### config.mk
export PLATFORM = ihp-sg13g2
export DESIGN_NAME = divider_sequencer
export DESIGN_NICKNAME = d
export VERILOG_FILES = /design/src/rtl/divider_sequencer.sv
export SDC_FILE = /design/constraint.sdc
export NUM_CORES = 1
export LEC_CHECK = 0
export ABC_AREA = 1
export BUFFER_PORTS_ARGS = -buffer_cell sg13g2_buf_2
export CORE_MARGIN = 20
export CORE_UTILIZATION = 30
export CTS_CLUSTER_DIAMETER = 30
export DETAILED_ROUTE_END_ITERATION = 7
export PLACE_DENSITY = 0.51
export SLEW_MARGIN = 10
export SYNTH_ARGS = -nofsm -noshare
export SYNTH_HDL_FRONTEND = slang
export SYNTH_SLANG_ARGS = --single-unit
### constraint.sdc
create_clock -name CLK -period 5.3 [get_ports CLK]
set_input_delay 0 -clock CLK [delete_from_list [all_inputs] [get_ports CLK]]
set_output_delay 0 -clock CLK [all_outputs]
set_load 0.01 [all_outputs]
### src/rtl/divider_sequencer.sv
// divider_sequencer
//   Programmable clock-enable sequencer. Divides CLK into a one-cycle TICK
//   at every half-period boundary and a square-wave CLK_OUT, with start/stop
//   control, optional burst length and a valid/ready configuration port.
//
// Ports:
//   CLK        system clock, all logic on the rising edge
//   RST        asynchronous active-high reset
//   CFG_VALID  configuration offer
//   CFG_READY  configuration can be accepted (low while a pending config waits)
//   CFG_DIV    half-period length in CLK cycles (values below 2 stored as 2)
//   CFG_BURST  half-periods per run, 0 = free-run
//   START      level-sampled start request (ignored while running)
//   STOP       level-sampled stop request (wins over START)
//   TICK       one-cycle pulse at each half-period boundary
//   CLK_OUT    divided square wave
//   BUSY       high while running
//   DONE       one-cycle pulse when a burst completes
//   TICK_COUNT free-running count of TICK pulses, present only when the
//              macro DIVSEQ_TICK_COUNT_EN is defined
module divider_sequencer #(
    parameter int CNT_W       = 16,
    parameter int DEFAULT_DIV = 25000,
    parameter int BURST_W     = 8
) (
    input  logic               CLK,
    input  logic               RST,
    input  logic               CFG_VALID,
    output logic               CFG_READY,
    input  logic [CNT_W-1:0]   CFG_DIV,
    input  logic [BURST_W-1:0] CFG_BURST,
    input  logic               START,
    input  logic               STOP,
    output logic               TICK,
    output logic               CLK_OUT,
    output logic               BUSY,
    output logic               DONE
`ifdef DIVSEQ_TICK_COUNT_EN
    ,
    output logic [15:0]        TICK_COUNT
`endif
);

    typedef enum logic {
        IDLE = 1'b0,
        RUN  = 1'b1
    } state_t;

    localparam logic [CNT_W-1:0] DEFAULT_DIV_C = CNT_W'(DEFAULT_DIV);

    state_t             state_reg;
    logic [CNT_W-1:0]   cnt_reg;
    logic [CNT_W-1:0]   div_reg;
    logic [CNT_W-1:0]   pend_div_reg;
    logic [BURST_W-1:0] burst_cnt_reg;
    logic [BURST_W-1:0] burst_reg;
    logic [BURST_W-1:0] pend_burst_reg;
    logic               tick_reg;
    logic               clk_out_reg;
    logic               done_reg;
    // ready_reg low <=> a pending configuration is waiting for a boundary
    logic               ready_reg;
`ifdef DIVSEQ_TICK_COUNT_EN
    logic [15:0]        tick_count_reg;
`endif

    logic               xfer;
    logic [CNT_W-1:0]   cfg_div_clamped;
    logic               at_boundary;
    logic [BURST_W-1:0] burst_cnt_inc;
    logic               burst_done;

    assign xfer            = CFG_VALID & ready_reg;
    assign cfg_div_clamped = (CFG_DIV < CNT_W'(2)) ? CNT_W'(2) : CFG_DIV;
    assign at_boundary     = (cnt_reg == div_reg - CNT_W'(1));
    assign burst_cnt_inc   = burst_cnt_reg + BURST_W'(1);
    // Completion is judged against the burst length in force before any
    // pending config is applied on the same edge.
    assign burst_done      = (burst_reg != '0) && (burst_cnt_inc == burst_reg);

    always_ff @(posedge CLK or posedge RST) begin
        if (RST) begin
            state_reg      <= IDLE;
            cnt_reg        <= '0;
            div_reg        <= DEFAULT_DIV_C;
            pend_div_reg   <= DEFAULT_DIV_C;
            burst_cnt_reg  <= '0;
            burst_reg      <= '0;
            pend_burst_reg <= '0;
            tick_reg       <= 1'b0;
            clk_out_reg    <= 1'b0;
            done_reg       <= 1'b0;
            ready_reg      <= 1'b1;
`ifdef DIVSEQ_TICK_COUNT_EN
            tick_count_reg <= '0;
`endif
        end else begin
            tick_reg <= 1'b0;
            done_reg <= 1'b0;
            if (state_reg == IDLE) begin
                cnt_reg     <= '0;
                clk_out_reg <= 1'b0;
                if (xfer) begin
                    div_reg   <= cfg_div_clamped;
                    burst_reg <= CFG_BURST;
                end
                if (START && !STOP) begin
                    state_reg     <= RUN;
                    burst_cnt_reg <= '0;
                end
            end else if (STOP) begin
                // Leaving RUN: there is no further boundary to apply a
                // pending config at, so any outstanding config is applied
                // now rather than leaving CFG_READY stuck low in IDLE.
                state_reg   <= IDLE;
                cnt_reg     <= '0;
                clk_out_reg <= 1'b0;
                ready_reg   <= 1'b1;
                if (xfer) begin
                    div_reg   <= cfg_div_clamped;
                    burst_reg <= CFG_BURST;
                end else if (!ready_reg) begin
                    div_reg   <= pend_div_reg;
                    burst_reg <= pend_burst_reg;
                end
            end else if (at_boundary) begin
                cnt_reg     <= '0;
                tick_reg    <= 1'b1;
                clk_out_reg <= ~clk_out_reg;
`ifdef DIVSEQ_TICK_COUNT_EN
                tick_count_reg <= tick_count_reg + 16'd1;
`endif
                if (!ready_reg) begin
                    div_reg       <= pend_div_reg;
                    burst_reg     <= pend_burst_reg;
                    burst_cnt_reg <= '0;
                    ready_reg     <= 1'b1;
                end else begin
                    burst_cnt_reg <= burst_cnt_inc;
                    if (xfer) begin
                        if (burst_done) begin
                            // Run ends on this edge: apply directly.
                            div_reg   <= cfg_div_clamped;
                            burst_reg <= CFG_BURST;
                        end else begin
                            pend_div_reg   <= cfg_div_clamped;
                            pend_burst_reg <= CFG_BURST;
                            ready_reg      <= 1'b0;
                        end
                    end
                end
                if (burst_done) begin
                    done_reg  <= 1'b1;
                    state_reg <= IDLE;
                end
            end else begin
                cnt_reg <= cnt_reg + CNT_W'(1);
                if (xfer) begin
                    pend_div_reg   <= cfg_div_clamped;
                    pend_burst_reg <= CFG_BURST;
                    ready_reg      <= 1'b0;
                end
            end
        end
    end

    assign TICK      = tick_reg;
    assign CLK_OUT   = clk_out_reg;
    assign DONE      = done_reg;
    assign CFG_READY = ready_reg;
    assign BUSY      = (state_reg == RUN);
`ifdef DIVSEQ_TICK_COUNT_EN
    assign TICK_COUNT = tick_count_reg;
`endif

endmodule
==> results of run 1 <==
==> logic make-up after synthesis <==
kind of cell | count (synthesis) | synth area share, %
mux | 32 | 7.57
simple gates | 242 | 26.8
flops | 77 | 49.1
xor+xnor | 28 | 5.30
compound gates | 34 | 4.11
buf+inv | 70 | 7.04
==> through the flow <==
step                setup slack [ns]  hold WS [ns]  std cells
finish                          2.64        0.0797        576
global route                    2.35         0.104        576
CTS                             2.65        0.0885        576
detailed placement              2.66         0.164        530
global placement                2.77         0.164        530
floorplan                       3.25        0.0811        483
==> worst max-delay path by stage <==
stage | endpoint | slack, ns | cells past startpoint
detailed placement | pend_div_reg[2] | 2.66 | 18
CTS | pend_div_reg[2] | 2.65 | 18
finish | pend_div_reg[2] | 2.64 | 18
global route | pend_div_reg[2] | 2.35 | 18
global placement | pend_div_reg[6] | 2.77 | 18
floorplan | pend_burst_reg[0] | 3.25 | 17
==> per-layer routing <==
metal	GRT usage, %	wire length (um)
Metal4	0	106
Metal5	0	0
Metal2	10.7	6700
Metal3	7.72	5840
==> power by group <==
part           internal, W  switching [W]  total [W]
sequential         0.00106      0.0000923    0.00115
combinational     0.000232       0.000258   0.000490
clock             0.000453       0.000191   0.000645
==> worst register-to-register path, stage delays in order (launching register included) <==
cell	delay, ns
dfrbpq_1	0.21
nor2_2	0.09
nand3_1	0.18
nor3_2	0.13
nand3_1	0.20
nor3_2	0.12
nand3_1	0.14
nand2_1	0.07
nand2_1	0.05
nand2_1	0.04
nand3_1	0.09
nor3_1	0.10
nand3_1	0.18
nand2_1	0.16
nand2_1	0.09
nand2_2	0.12
buf_1	0.18
buf_1	0.19
mux2_1	0.19
==> placed cells by master (no fill, tap or decap) <==
master and instances:
a22oi_1 1, nor2_1 52, dfrbpq_1 77, xor2_1 7
nand2_1 80, a21oi_1 12, buf_1 32, nor3_1 20
buf_2 33, nand3b_1 1, nand3_1 44, dlygate4sd3_1 26
mux2_1 32, nand2_2 28, buf_8 1, nand2b_1 1
inv_1 55, nand4_1 5, nor2_2 2, and2_1 1
o21ai_1 20, buf_16 16, a221oi_1 1, xnor2_1 21
nor4_1 4, nor3_2 4
==> final cells by class <==
class,count,share of cell area [%]
Clock buffer,17,8.20
Clock inverter,3,0.179
Inverter,52,3.10
Multi-Input combinational cell,336,36.8
Sequential cell,77,41.3
Timing Repair Buffer,91,10.5
==> results by group, run 1 <==
Logic synthesis
  – Synthesized cell area: 7670 um2
  – Count leader, synth: nand2_1
  – Synth Register Bits: 77
  – Largest cells by area after synthesis: dfrbpq_1 (49%), mux2_1 (7.6%), nand2_1 (7.6%)
  – Syn Inst Count: 483
  – Synthesized net count: 512
  – Sequential element share of the synthesized area: 49.1%
  – Avg Cell Area, Syn: approximately 16 um2
  – Synth warn: 1
  – Area leader, netlist: dfrbpq_1
  – Ys flop type: dfrbpq_1
  – Yosys top cell area share: 49.1%
  – Synth cell count leaders: nand2_1 (80), dfrbpq_1 (77), inv_1 (52), nor2_1 (52), nand3_1 (44)
  – Synth cell types: 25

Critical path
  – CP startpoint: div_reg[1]
  – Reg2reg end: pend_div_reg[2]
  – Slowest cell on crit path: dfrbpq_1
  – Crit-path cells: nor2_2, nand3_1, nor3_2, nand3_1, nor3_2, nand3_1, nand2_1, nand2_1, nand2_1, nand3_1, nor3_1, nand3_1, nand2_1, nand2_1, nand2_2, buf_1, buf_1, mux2_1
  – Flop2flop setup slack: 2.64 ns
  – FF-to-FF path depth: 18
  – Crit path buffers/inverters: 2
  – R2R Path Start: div_reg[1]
  – Critical path's top delay family: simple AND/OR/NAND/NOR gates
  – CP Launch Type: register
  – CP Capture Type: register
  – Max incr delay on CP: 0.21 ns
  – Worst Path Max Fanout: 8
  – Kind of critical path: register to register
  – Critical Path RT: 5.48 ns
  – Data arrival, critical path: around 2.8 ns

GRT
  – First-pass GRT wire length: 20800 um
  – Global-route usage over all layers: 4.52%
  – Antenna violations before repair: 0
  – Vias in the first global route: 3591
  – Pin count of the biggest net entering global routing: 17
  – Grt ovf: 0

Floorplanning
  – Well Taps: 0
  – Initial Util: between 30 and 40%
  – Die height: roughly 200 um
  – Die width: 200 um
  – Core area: 24700 um2
  – IO Pins: 34
  – Die ar.: around 40000 um2
  – FP Rows: 41

Layout
  – Fin nets: 604
  – Multi-input logic area: 3360 um2
  – Layout cell share with drive strength beyond 1: 14.6%
  – Storage element area: 3770 um2
  – Utilization after layout: 37.0%
  – Area Overhead vs Synth: 19.1%
  – Final Instance Area: 9140 um2
  – Antenna diodes: 0
  – Filler cells: 1583

Timing
  – Slew Viols, Final: 0
  – Worst-Margin Slew: around 0.37 ns
  – Final Hold Viols: 0
  – Clk_skew: around 0.009 ns
  – Setup TNS: 0 ns
  – FMAX: 0.376 GHz
  – Final min period: 2.66 ns
  – Max-fanout violation count: 1
  – Slew margin rel.: 85.3%
  – Setup-failing EPs final: 0
  – Unrepaired setup endpoints after global routing: no
  – Fraction of the cycle the final worst path needs: 50.2%

Power
  – Total power: about 0.0023 W
  – IR drop worst, VDD: approximately 1.5 mV
  – Static Leak: 1030 nW
  – Pwr dens: 250 nW/um2

Drt
  – WL final: 12700 um
  – DRT iter0 DRCs: 131
  – DR DRC count: 0
  – Drt first pass iters: 4
  – WL/cell: 22.0 um
  – Vias: 3296
  – Routed vias/inst: about 5.7
  – Routed Antenna Nets: 0

Clock network
  – Root buffer cell: buf_8
  – TritonCTS clock tree: done
  – TritonCTS Sinks: 77
  – Total CTS buffers: 17
  – Reg clk slew, reported paths: 0.03 ns
  – Post-CTS sizing: 0
  – Insertion delay to the later sink of the worst-skew pair: about 0.3 ns
  – # Post-CTS Setup Buffers: 0
  – # hold bufs at CTS: 26
  – H-Tree Level Count: 4
  – Clk buf depth: 2

Hold path
  – Hold Path Class: input port to async pin

Job
  – Max-cap violations: 0

Placed design
  – IO buf count: 33
  – GP Congestion: 0.477
  – HPWL after DPL: 9870 um
  – Placed Area: 7950 um2

Status
  – Status: complete, but fails checks
  – Failing checks: max-fanout violations
Power figures use the tool's default switching activity.
==> run 2: changes to the inputs <==
Settings changed: PLACE_DENSITY 0.51 to 0.53.
Clock period 5.3 ns to 2.2 ns, I/O delays scaled along.
==> results by group, run 2 (synthesis gave the netlist of run 1 again) <==
Drt
  – WL/cell: around 22 um
  – Routed vias/inst: 5.60
  – Vias: 3390
  – Routed Antenna Nets: 0
  – Drt first pass iters: 4
  – DRT iter0 DRCs: 129
  – WL final: 13300 um
  – DR DRC count: 0

Layout
  – Fin nets: 633
  – Layout cell share with drive strength beyond 1: around a fifth
  – Filler cells: 1553
  – Antenna diodes: 0
  – Area Overhead vs Synth: 26.4%
  – Multi-input logic area: 3400 um2
  – Final Instance Area: 9700 um2
  – Most frequent cells in the layout: dfrbpq_1 (76), nand2_1 (75), inv_1 (55)
  – Most common cell after layout, fill and taps aside: dfrbpq_1
  – Storage element area: roughly 3800 um2
  – Utilization after layout: 39.3%

Timing
  – Slew margin rel.: 87.4%
  – Setup TNS: 0 ns
  – Clk_skew: 0.0145 ns
  – Setup-failing EPs final: 0
  – Fraction of the cycle the final worst path needs: 96.4%
  – Max-fanout violation count: 1
  – Worst-Margin Slew: 0.315 ns
  – FMAX: ~0.47 GHz
  – Slew Viols, Final: 0
  – Final Hold Viols: 0
  – Unrepaired setup endpoints after global routing: yes
  – Final min period: 2.12 ns

Clock network
  – Clk buf depth: 2
  – Reg clk slew, reported paths: 0.03 ns
  – Total CTS buffers: 17
  – TritonCTS Sinks: 77
  – Insertion delay to the later sink of the worst-skew pair: 0.30 ns
  – H-Tree Level Count: 4
  – TritonCTS clock tree: done
  – Root buffer cell: buf_8

Floorplanning
  – Die width: about 200 um
  – Die height: roughly 200 um
  – FP Rows: between 40 and 50
  – Core area: 24700 um2
  – Initial Util: 31.1%
  – IO Pins: 34
  – Die ar.: 40000 um2
  – Well Taps: 0

Placed design
  – Placed Area: 8140 um2
  – HPWL after DPL: 10000 um
  – GP Congestion: 0.476
  – IO buf count: 33

Critical path
  – Data arrival, critical path: between 2 and 2.5 ns
  – CP Capture Type: register
  – Kind of critical path: register to register
  – Worst Path Max Fanout: 8
  – Critical Path RT: ~2.4 ns
  – CP Launch Type: register

Power
  – Pwr dens: 597 nW/um2
  – Total power: between 0.005 and 0.006 W
  – IR drop worst, VDD: 4.36 mV
  – Static Leak: 1000 nW

Hold path
  – Hold Path Class: input port to async pin

GRT
  – Grt ovf: 0
  – First-pass GRT wire length: 21400 um
  – Global-route usage over all layers: 4.70%
  – Vias in the first global route: 3538
  – Pin count of the biggest net entering global routing: 17
  – Antenna violations before repair: 0

Status
  – Failing checks: max-fanout violations
  – Status: complete, but fails checks

Job
  – Max-cap violations: 0
-- run 2: cell count changes in the layout (fill, tap and decap cells not counted), sizes merged --
cell	before	now
buf	82	111
-- run 2: per-layer routing --
layer	up-vias	track usage, %	share of wire (%)	wire length, um
Metal5	-	0	0	0
Metal4	0	0	1.4	193
Metal3	29	7.67	44	5840
Metal2	1491	11.5	55	7290
Metal1	1870	-	-	-
-- run 2: layout make-up --
| type | count | area share [%] |
|---|---|---|
| sequential | 77 | 38.9 |
| inverter | 52 | 2.92 |
| timing repair buffer | 120 | 15.2 |
| multi-input combinational | 336 | 35.1 |
| clock buffer | 17 | 7.73 |
| clock inverter | 3 | 0.168 |
-- run 2: power breakdown --
part / total, W / internal [W] / switching, W
logic: 0.00146 / 0.000768 / 0.000695
registers: 0.00278 / 0.00255 / 0.000225
clock network: 0.00155 / 0.00109 / 0.000459
total: 0.00579 / 0.00441 / 0.00138
-- run 2: what timing repair did --
item	in CTS	in global routing
gates resized for setup	1	41
setup buffers	1	12
setup endpoints to repair	44	72
hold endpoints to repair	40	0
pin swaps	1	24
hold buffers	26	0
-- run 2: through the flow --
step | cells | hold slack (ns) | setup WS, ns
6_report | 605 | 0.0705 | 0.0788
5_1_grt | 605 | 0.0912 | -0.124
4_1_cts | 593 | 0.0518 | 0.00653
3_5_place_dp | 546 | 0.160 | -0.0412
3_3_place_gp | 546 | 0.166 | 0.0388
2_1_floorplan | 483 | 0.0811 | 0.146
-- run 2: worst max-delay path: stages (launching register included) --
cell      delay [ns]
dfrbpq_2        0.19
nor2_2          0.08
nand4_1         0.20
nor3_2          0.15
buf_2           0.11
nor2_1          0.04
xor2_1          0.07
nand2_1         0.06
nor2_1          0.07
nand2_1         0.07
nor2_2          0.06
nand3_1         0.10
nor3_2          0.10
nand3_1         0.09
buf_4           0.10
a22oi_1         0.15
buf_8           0.14
buf_8           0.07
nand3_1         0.11
nand2_1         0.05
-- run 2: final timing paths --
path                       cells after the start               end  slack, ns       startpoint
max                                           19        div_reg[0]       0.08       div_reg[0]
min                                            2        cnt_reg[0]       0.07              RST
max reg2reg                                   19        div_reg[0]       0.08       div_reg[0]
min reg2reg                                    2   pend_div_reg[5]       0.29  pend_div_reg[5]
max in group asynchronous                      5  pend_div_reg[14]       1.43              RST
min in group CLK                               6         CFG_READY       0.14        CFG_VALID
